`src/rtl/result_drain_ser.sv`:
```
// Result-matrix drain engine: walks the N x N result-RAM bank tile by tile and
// serialises matrix C row-major as a byte stream over a valid/ready port.
module result_drain_ser #(
    parameter int N         = 2,
    parameter int DW        = 32,
    parameter int AW        = 8,
    parameter int SEGW      = 7,
    parameter int RAM_LAT   = 1,
    parameter int LSB_FIRST = 1
) (
    input  logic              clk,
    input  logic              rst_n,
    input  logic              start,
    input  logic              abort,
    input  logic [SEGW-1:0]   a_seg_cnt,
    input  logic [SEGW-1:0]   w_seg_cnt,
    output logic              busy,
    output logic              done,
    output logic              err,
    output logic [AW-1:0]     ram_c_addr,
    output logic [N*N-1:0]    ram_c_rden,
    input  logic [N*N*DW-1:0] ram_c_q,
    output logic [7:0]        byte_data,
    output logic              byte_valid,
    input  logic              byte_ready
);

    localparam int NR = N * N;
    localparam int NB = DW / 8;
    localparam int CW = (N > 1) ? $clog2(N) : 1;
    localparam int BW = (NB > 1) ? $clog2(NB) : 1;
    localparam int WW = (RAM_LAT > 1) ? $clog2(RAM_LAT) : 1;
    localparam int PW = (2 * SEGW > AW + 1) ? 2 * SEGW : AW + 1;

    typedef enum logic [2:0] {
        S_IDLE,
        S_RD,
        S_WAIT,
        S_LOAD,
        S_SEND,
        S_DONE
    } state_t;

    state_t          state;
    logic [SEGW-1:0] a_lat;
    logic [SEGW-1:0] w_lat;
    logic [SEGW-1:0] ai_cnt;
    logic [SEGW-1:0] wi_cnt;
    logic [CW-1:0]   r_cnt;
    logic [CW-1:0]   c_cnt;
    logic [AW-1:0]   base;
    logic [BW-1:0]   byte_cnt;
    logic [WW-1:0]   wait_cnt;
    logic [DW-1:0]   shreg;

    // Next position in the (ai, r, wi, c) walk, used on the last byte of a word.
    logic [SEGW-1:0] ai_nx;
    logic [SEGW-1:0] wi_nx;
    logic [CW-1:0]   r_nx;
    logic [CW-1:0]   c_nx;
    logic [AW-1:0]   base_nx;
    logic            last_elem;
    logic [DW-1:0]   word_sel;
    logic [NR-1:0]   rden_nx;
    logic [PW-1:0]   cnt_prod;
    logic            zero_cnt;
    logic            too_big;
    logic            byte_last;

    assign cnt_prod  = PW'(a_seg_cnt) * PW'(w_seg_cnt);
    assign zero_cnt  = (a_seg_cnt == '0) || (w_seg_cnt == '0);
    assign too_big   = cnt_prod > (PW'(1) << AW);
    assign byte_last = (byte_cnt == BW'(NB - 1));

    // NOTE: every signal driven here gets a default first, so no path leaves it
    // unassigned and no latch is inferred.
    always_comb begin
        logic c_last, wi_last, r_last, ai_last;
        c_last  = (c_cnt == CW'(N - 1));
        wi_last = (wi_cnt == w_lat - SEGW'(1));
        r_last  = (r_cnt == CW'(N - 1));
        ai_last = (ai_cnt == a_lat - SEGW'(1));

        c_nx    = c_cnt + CW'(1);
        wi_nx   = wi_cnt;
        r_nx    = r_cnt;
        ai_nx   = ai_cnt;
        base_nx = base;
        if (c_last) begin
            c_nx  = '0;
            wi_nx = wi_cnt + SEGW'(1);
            if (wi_last) begin
                wi_nx = '0;
                r_nx  = r_cnt + CW'(1);
                if (r_last) begin
                    r_nx    = '0;
                    ai_nx   = ai_cnt + SEGW'(1);
                    base_nx = base + AW'(w_lat);
                end
            end
        end
        last_elem = c_last && wi_last && r_last && ai_last;
    end

    // Read strobe for the element that follows the current one.
    always_comb begin
        rden_nx = '0;
        for (int i = 0; i < NR; i++) begin
            rden_nx[i] = (i == int'(r_nx) * N + int'(c_nx));
        end
    end

    // Word of the RAM currently addressed, picked by (r, c).
    always_comb begin
        word_sel = '0;
        for (int i = 0; i < NR; i++) begin
            if (i == int'(r_cnt) * N + int'(c_cnt)) begin
                word_sel = ram_c_q[i*DW +: DW];
            end
        end
    end

    generate
        if (LSB_FIRST != 0) begin : g_lsb
            assign byte_data = shreg[7:0];
        end else begin : g_msb
            assign byte_data = shreg[DW-1 -: 8];
        end
    endgenerate

    // NOTE: state and registered outputs use non-blocking assignments so every
    // register samples pre-edge values regardless of statement order.
    always_ff @(posedge clk or negedge rst_n) begin
        if (!rst_n) begin
            // NOTE: the shift register is reset too, so byte_data reads 0 out of reset.
            state      <= S_IDLE;
            a_lat      <= '0;
            w_lat      <= '0;
            ai_cnt     <= '0;
            wi_cnt     <= '0;
            r_cnt      <= '0;
            c_cnt      <= '0;
            base       <= '0;
            byte_cnt   <= '0;
            wait_cnt   <= '0;
            shreg      <= '0;
            busy       <= 1'b0;
            done       <= 1'b0;
            err        <= 1'b0;
            ram_c_addr <= '0;
            ram_c_rden <= '0;
            byte_valid <= 1'b0;
        end else begin
            done <= 1'b0;
            if (abort) begin
                // Drop the word in flight; counters are reloaded on the next start.
                state      <= S_IDLE;
                busy       <= 1'b0;
                ram_c_addr <= '0;
                ram_c_rden <= '0;
                byte_valid <= 1'b0;
                byte_cnt   <= '0;
                shreg      <= '0;
            end else begin
                case (state)
                    S_IDLE: begin
                        if (start) begin
                            a_lat    <= a_seg_cnt;
                            w_lat    <= w_seg_cnt;
                            err      <= 1'b0;
                            ai_cnt   <= '0;
                            wi_cnt   <= '0;
                            r_cnt    <= '0;
                            c_cnt    <= '0;
                            base     <= '0;
                            byte_cnt <= '0;
                            if (zero_cnt) begin
                                state <= S_DONE;
                                done  <= 1'b1;
                            end else if (too_big) begin
                                err   <= 1'b1;
                                state <= S_DONE;
                                done  <= 1'b1;
                            end else begin
                                state      <= S_RD;
                                busy       <= 1'b1;
                                ram_c_addr <= '0;
                                ram_c_rden <= NR'(1);
                            end
                        end
                    end

                    S_RD: begin
                        ram_c_rden <= '0;
                        if (RAM_LAT > 1) begin
                            wait_cnt <= WW'(RAM_LAT - 2);
                            state    <= S_WAIT;
                        end else begin
                            state <= S_LOAD;
                        end
                    end

                    S_WAIT: begin
                        if (wait_cnt == '0) begin
                            state <= S_LOAD;
                        end else begin
                            wait_cnt <= wait_cnt - WW'(1);
                        end
                    end

                    S_LOAD: begin
                        shreg      <= word_sel;
                        ram_c_addr <= '0;
                        byte_cnt   <= '0;
                        byte_valid <= 1'b1;
                        state      <= S_SEND;
                    end

                    S_SEND: begin
                        if (byte_ready) begin
                            if (byte_last) begin
                                byte_valid <= 1'b0;
                                shreg      <= '0;
                                c_cnt      <= c_nx;
                                wi_cnt     <= wi_nx;
                                r_cnt      <= r_nx;
                                ai_cnt     <= ai_nx;
                                base       <= base_nx;
                                if (last_elem) begin
                                    state <= S_DONE;
                                    busy  <= 1'b0;
                                    done  <= 1'b1;
                                end else begin
                                    state      <= S_RD;
                                    ram_c_addr <= base_nx + AW'(wi_nx);
                                    ram_c_rden <= rden_nx;
                                end
                            end else begin
                                byte_cnt <= byte_cnt + BW'(1);
                                if (LSB_FIRST != 0) begin
                                    shreg <= shreg >> 8;
                                end else begin
                                    shreg <= shreg << 8;
                                end
                            end
                        end
                    end

                    S_DONE: begin
                        state <= S_IDLE;
                    end

                    default: begin
                        state <= S_IDLE;
                    end
                endcase
            end
        end
    end

endmodule
```
`config.mk`:
```
export PLATFORM = asap7
export DESIGN_NAME = result_drain_ser
export DESIGN_NICKNAME = d
export VERILOG_FILES = /design/src/rtl/result_drain_ser.sv
export SDC_FILE = /design/constraint.sdc
export NUM_CORES = 1
export LEC_CHECK = 0
export BUFFER_PORTS_ARGS = -buffer_cell BUFx2_ASAP7_75t_R
export CAP_MARGIN = 20
export CORE_UTILIZATION = 28
export CORNER = BC
export DETAILED_ROUTE_END_ITERATION = 8
export PLACE_DENSITY_LB_ADDON = 0.1
export SYNTH_ARGS = -nofsm -noshare
export SYNTH_HDL_FRONTEND = slang
export SYNTH_SLANG_ARGS = --single-unit
```
`constraint.sdc`:
```
# times in ps, capacitances in fF
create_clock -name clk -period 1380 [get_ports clk]
set_clock_uncertainty 15 [all_clocks]
set_input_delay 69 -clock clk [delete_from_list [all_inputs] [get_ports clk]]
set_output_delay 69 -clock clk [all_outputs]
set_load 2 [all_outputs]
```
==> metrics.log <==
INFO  metric drt_wl_total = 3177 µm
INFO  metric slowest_delay = 78 ps
INFO  metric drcViolationCount = 0
INFO  metric synth_cell_types = 47
INFO  metric tritoncts = done
INFO  metric post_synth_xor_area_fraction = 8.588%
INFO  metric synth_seq_area_share = 28.03%
INFO  metric critical_path_required = 1402 ps
INFO  metric postSynthRegisterBits = 91
INFO  metric post_drt_wl_per_cell = 2.322 µm
INFO  metric run_status = complete, no violations
INFO  metric final_core_util = 32.36%
INFO  metric violation_count_after_the_first_detailed_routing_iteration = 291
INFO  metric postSynth.asyncResetShare = 100.0%
INFO  metric max_clk_rate = 1659 MHz
INFO  metric worst_path_most_repeated_cell = FAx1_ASAP7_75t_R
INFO  metric max_slew_margin = 33.32%
INFO  metric hold_violations = 0
INFO  metric cts-root-buf = BUFx4_ASAP7_75t_R
INFO  metric layout_area_overhead = 14.24%
INFO  metric core_area = 434.5 µm²
INFO  metric timing.final.setup_violations = 0
INFO  metric netlist_area = 123.1 µm²
INFO  metric type_of_the_setup_path_with_the_least_slack = in2reg
INFO  metric avgSynthCellArea = 0.1220 µm²
INFO  metric dominantRegCellSynth = DFFASRHQNx1_ASAP7_75t_R
INFO  metric grt_pass1_wl = 4810 µm
INFO  metric overflow = 0
INFO  metric main_combinational_cell_family_by_area_after_synthesis = simple AND/OR/NAND/NOR gates
INFO  metric pwr_density_cell = 3850 mW/mm²
INFO  metric fp.dieArea = 527.4 µm²
INFO  metric cts.repair_timing.setup_buffer_count = 0
INFO  metric synth_compound_gate_area_share = 21.80%
INFO  metric tightest_slew = between 200 and 250 ps
INFO  metric yosys.area.top_type_share = between 20% and 30%
INFO  metric crit_family = adder cells
INFO  metric finalWorstPathRequiredPeriod = 602.7 ps
INFO  metric ios = 171
INFO  metric critPathMaxFanout = 13
INFO  metric critical_path.endpoint_type = flip-flop
INFO  metric antenna_left = 0
INFO  metric dp_hpwl = 2371 µm
INFO  metric cts-buffers-inserted = 9
INFO  metric synth_most_common_cell = INVx1_ASAP7_75t_R
INFO  metric placementRows = 77
INFO  metric leakagePower = between 70 and 80 nW
INFO  metric synth_simple_gate_area_share = 24.90%
INFO  metric yosys_warnings = 1
INFO  metric cts_max_level = 3
INFO  metric worst_skew_pair.late_latency = approximately 51 ps
INFO  metric vdd_drop_max = 0.9750 mV
INFO  metric synth_fa_ha_area_share = 5.674%
INFO  metric post_placement_cell_area = 138.3 µm²
INFO  metric layout-drive-gt1-share = 38.71%
INFO  metric grt_setup_unrepaired = no
INFO  metric grt_start_max_net_pins = 132
INFO  metric critPathSlowestCell = FAx1_ASAP7_75t_R
INFO  metric synth_top_cells_by_area = DFFASRHQNx1_ASAP7_75t_R 28%, OA211x2_ASAP7_75t_R 8.6%, NAND2x1_ASAP7_75t_R 6.3%, INVx1_ASAP7_75t_R 6.1%, FAx1_ASAP7_75t_R 5.1%
INFO  metric netlist_instances = 1009
INFO  metric drv_cap = 0
INFO  metric layout_worst_path_cycle_share = 43.67%
INFO  metric die_w = approximately 23 µm
INFO  metric finalSetupTns = 0 ps
INFO  metric clkSinkCount = 91
INFO  metric place_congestion = around 0.54
INFO  metric layout_nets = 1387
INFO  metric holdBufCountCts = 0
INFO  metric finalInstanceArea = 140.6 µm²
INFO  metric avgViaCountPerCell = 6.755
INFO  metric cts-resized-gates = 0
INFO  metric crit_buf_inv = 5
INFO  metric crit_chain = BUFx2 -> AND2x2 -> FAx1 -> INVx1 -> FAx1 -> INVx1 -> FAx1 -> INVx1 -> FAx1 -> FAx1 -> OR5x1 -> AOI21x1 -> AND3x1 -> AOI21x1 -> OR4x1 -> AND3x1 -> OR3x1 -> INVx2 -> OA21x2
INFO  metric place.port_buffers = 170
INFO  metric ys_top_cells_by_count = 171 x INVx1_ASAP7_75t_R, 91 x DFFASRHQNx1_ASAP7_75t_R, 91 x OA211x2_ASAP7_75t_R
INFO  metric drt_pre_antenna_iters = 3
INFO  metric clock_tree.buffer_depth = 2
INFO  metric slew_violations = 0
INFO  metric groute.usage.overall = 7.216%
INFO  metric floorplan.die.height = 22.97 µm
INFO  metric initial_core_util = 28.33%
INFO  metric crit_path_start_kind = primary input
INFO  metric insertedDiodeCount = 0
INFO  metric cp_data_arrival_time = 625 ps
INFO  metric num_vias = 9241
INFO  metric yosys.area.top_type = DFFASRHQNx1_ASAP7_75t_R
INFO  metric worstHoldPathType = reg2reg
INFO  metric clock_slew_at_the_register_clock_pins_of_the_worst_setup_and_hold_paths = 19 ps
INFO  metric first_global_vias = roughly 8600
-- registers in the layout (all words and copies together), names as in the netlist --
signal and flops:
a_lat 7, ai_cnt 7, base 8, busy 1, byte_cnt 2, byte_valid 1
c_cnt 1, done 1, err 1, r_cnt 1, ram_c_addr 8, ram_c_rden 4
shreg 32, state 3, w_lat 7, wi_cnt 7
-- layer usage --
layer / up-vias / wire, µm / track usage [%]
M4: 70 / 216 / 2.216
M5: 0 / 78 / 1.616
M1: 3562 / - / -
M3: 361 / 1511 / 14.10
M2: 5248 / 1371 / 17.30
M7: - / 0 / 0
M6: 0 / 0 / 0
-- worst reg2reg max path, delay by kind of cell, from the launching register on --
kind,cells,stage delay [ps]
fa+ha+maj,2,44
xor+xnor,2,50
compound gates,6,127
buf+inv,1,19
flops,1,64
simple gates,5,133
-- logic make-up (layout without fill, tap and decap cells) --
| logic type | after synthesis | count (layout) |
|---|---|---|
| buffers and inverters | 248 | 363 |
| and+or+nand+nor | 334 | 334 |
| adders and majority gates | 36 | 36 |
| other | 1 | 91 |
| AOI/OAI and AO/OA | 234 | 234 |
| xor gates and xnor gates | 65 | 65 |
| DFF | 91 | 91 |
-- worst paths after layout --
path | start | to | slack (ps) | cells past startpoint
setup reg to reg | w_lat[0]$_DFFE_PN0P_ | ram_c_addr[6]$_DFFE_PN0P_ | 916 | 16
setup / recovery | a_seg_cnt[0] | ram_c_addr[2]$_DFFE_PN0P_ | 777 | 19
hold / removal | shreg[31]$_DFFE_PN0P_ | shreg[31]$_DFFE_PN0P_ | 23 | 1
max in group asynchronous | rst_n | base[6]$_DFFE_PN0P_ | 1205 | 2
min in group asynchronous | rst_n | shreg[0]$_DFFE_PN0P_ | 27 | 1
hold reg to reg | shreg[31]$_DFFE_PN0P_ | shreg[31]$_DFFE_PN0P_ | 23 | 1
-- through the flow --
stage / cells / hold slack (ps) / total power (W) / setup WS, ps
2_1_floorplan: 1099 / 21.16 / 0.0004385 / 783.2
3_3_place_gp: 1351 / 22.53 / 0.0004790 / 725.5
3_5_place_dp: 1351 / 22.65 / 0.0004786 / 722.4
4_1_cts: 1367 / 21.93 / 0.0005477 / 777.3
5_1_grt: 1368 / 21.48 / 0.0005659 / 749.4
6_report: 1368 / 22.62 / 0.0005413 / 777.3
-- cell type report --
cell class | count | area [µm²]
clock buffer | 16 | 1.954
fill | 2190 | 293.9
inverter | 172 | 7.538
multi-input combinational | 669 | 75.03
sequential | 91 | 34.50
tap | 154 | 4.491
tie | 91 | 3.980
timing repair buffer | 175 | 13.12
-- placed cells by master (no fill, tap or decap), drive strengths merged, types with 3 or more instances in the layout --
cell and n:
AND3 31, AO211 3, OR3 54, DFFASRHQN 91, AO21 52, OA211 91, AO32 3, FA 31
AND2 68, AND4 5, AOI211 3, AOI21 9, OAI22 14, NOR2 26, MAJ 5, TIEHI 91
OA21 25, INV 172, NAND2 89, OR2 19, OR4 34, XOR2 21, OAI21 24, XNOR2 44
BUF 191
-- power breakdown --
group	switching, W	internal, W
Combinational	0.000156	0.000162
Clock	0.0000347	0.0000345
Sequential	0.0000309	0.000123
Total	0.000222	0.000320
(Power assumes the default switching activity.)
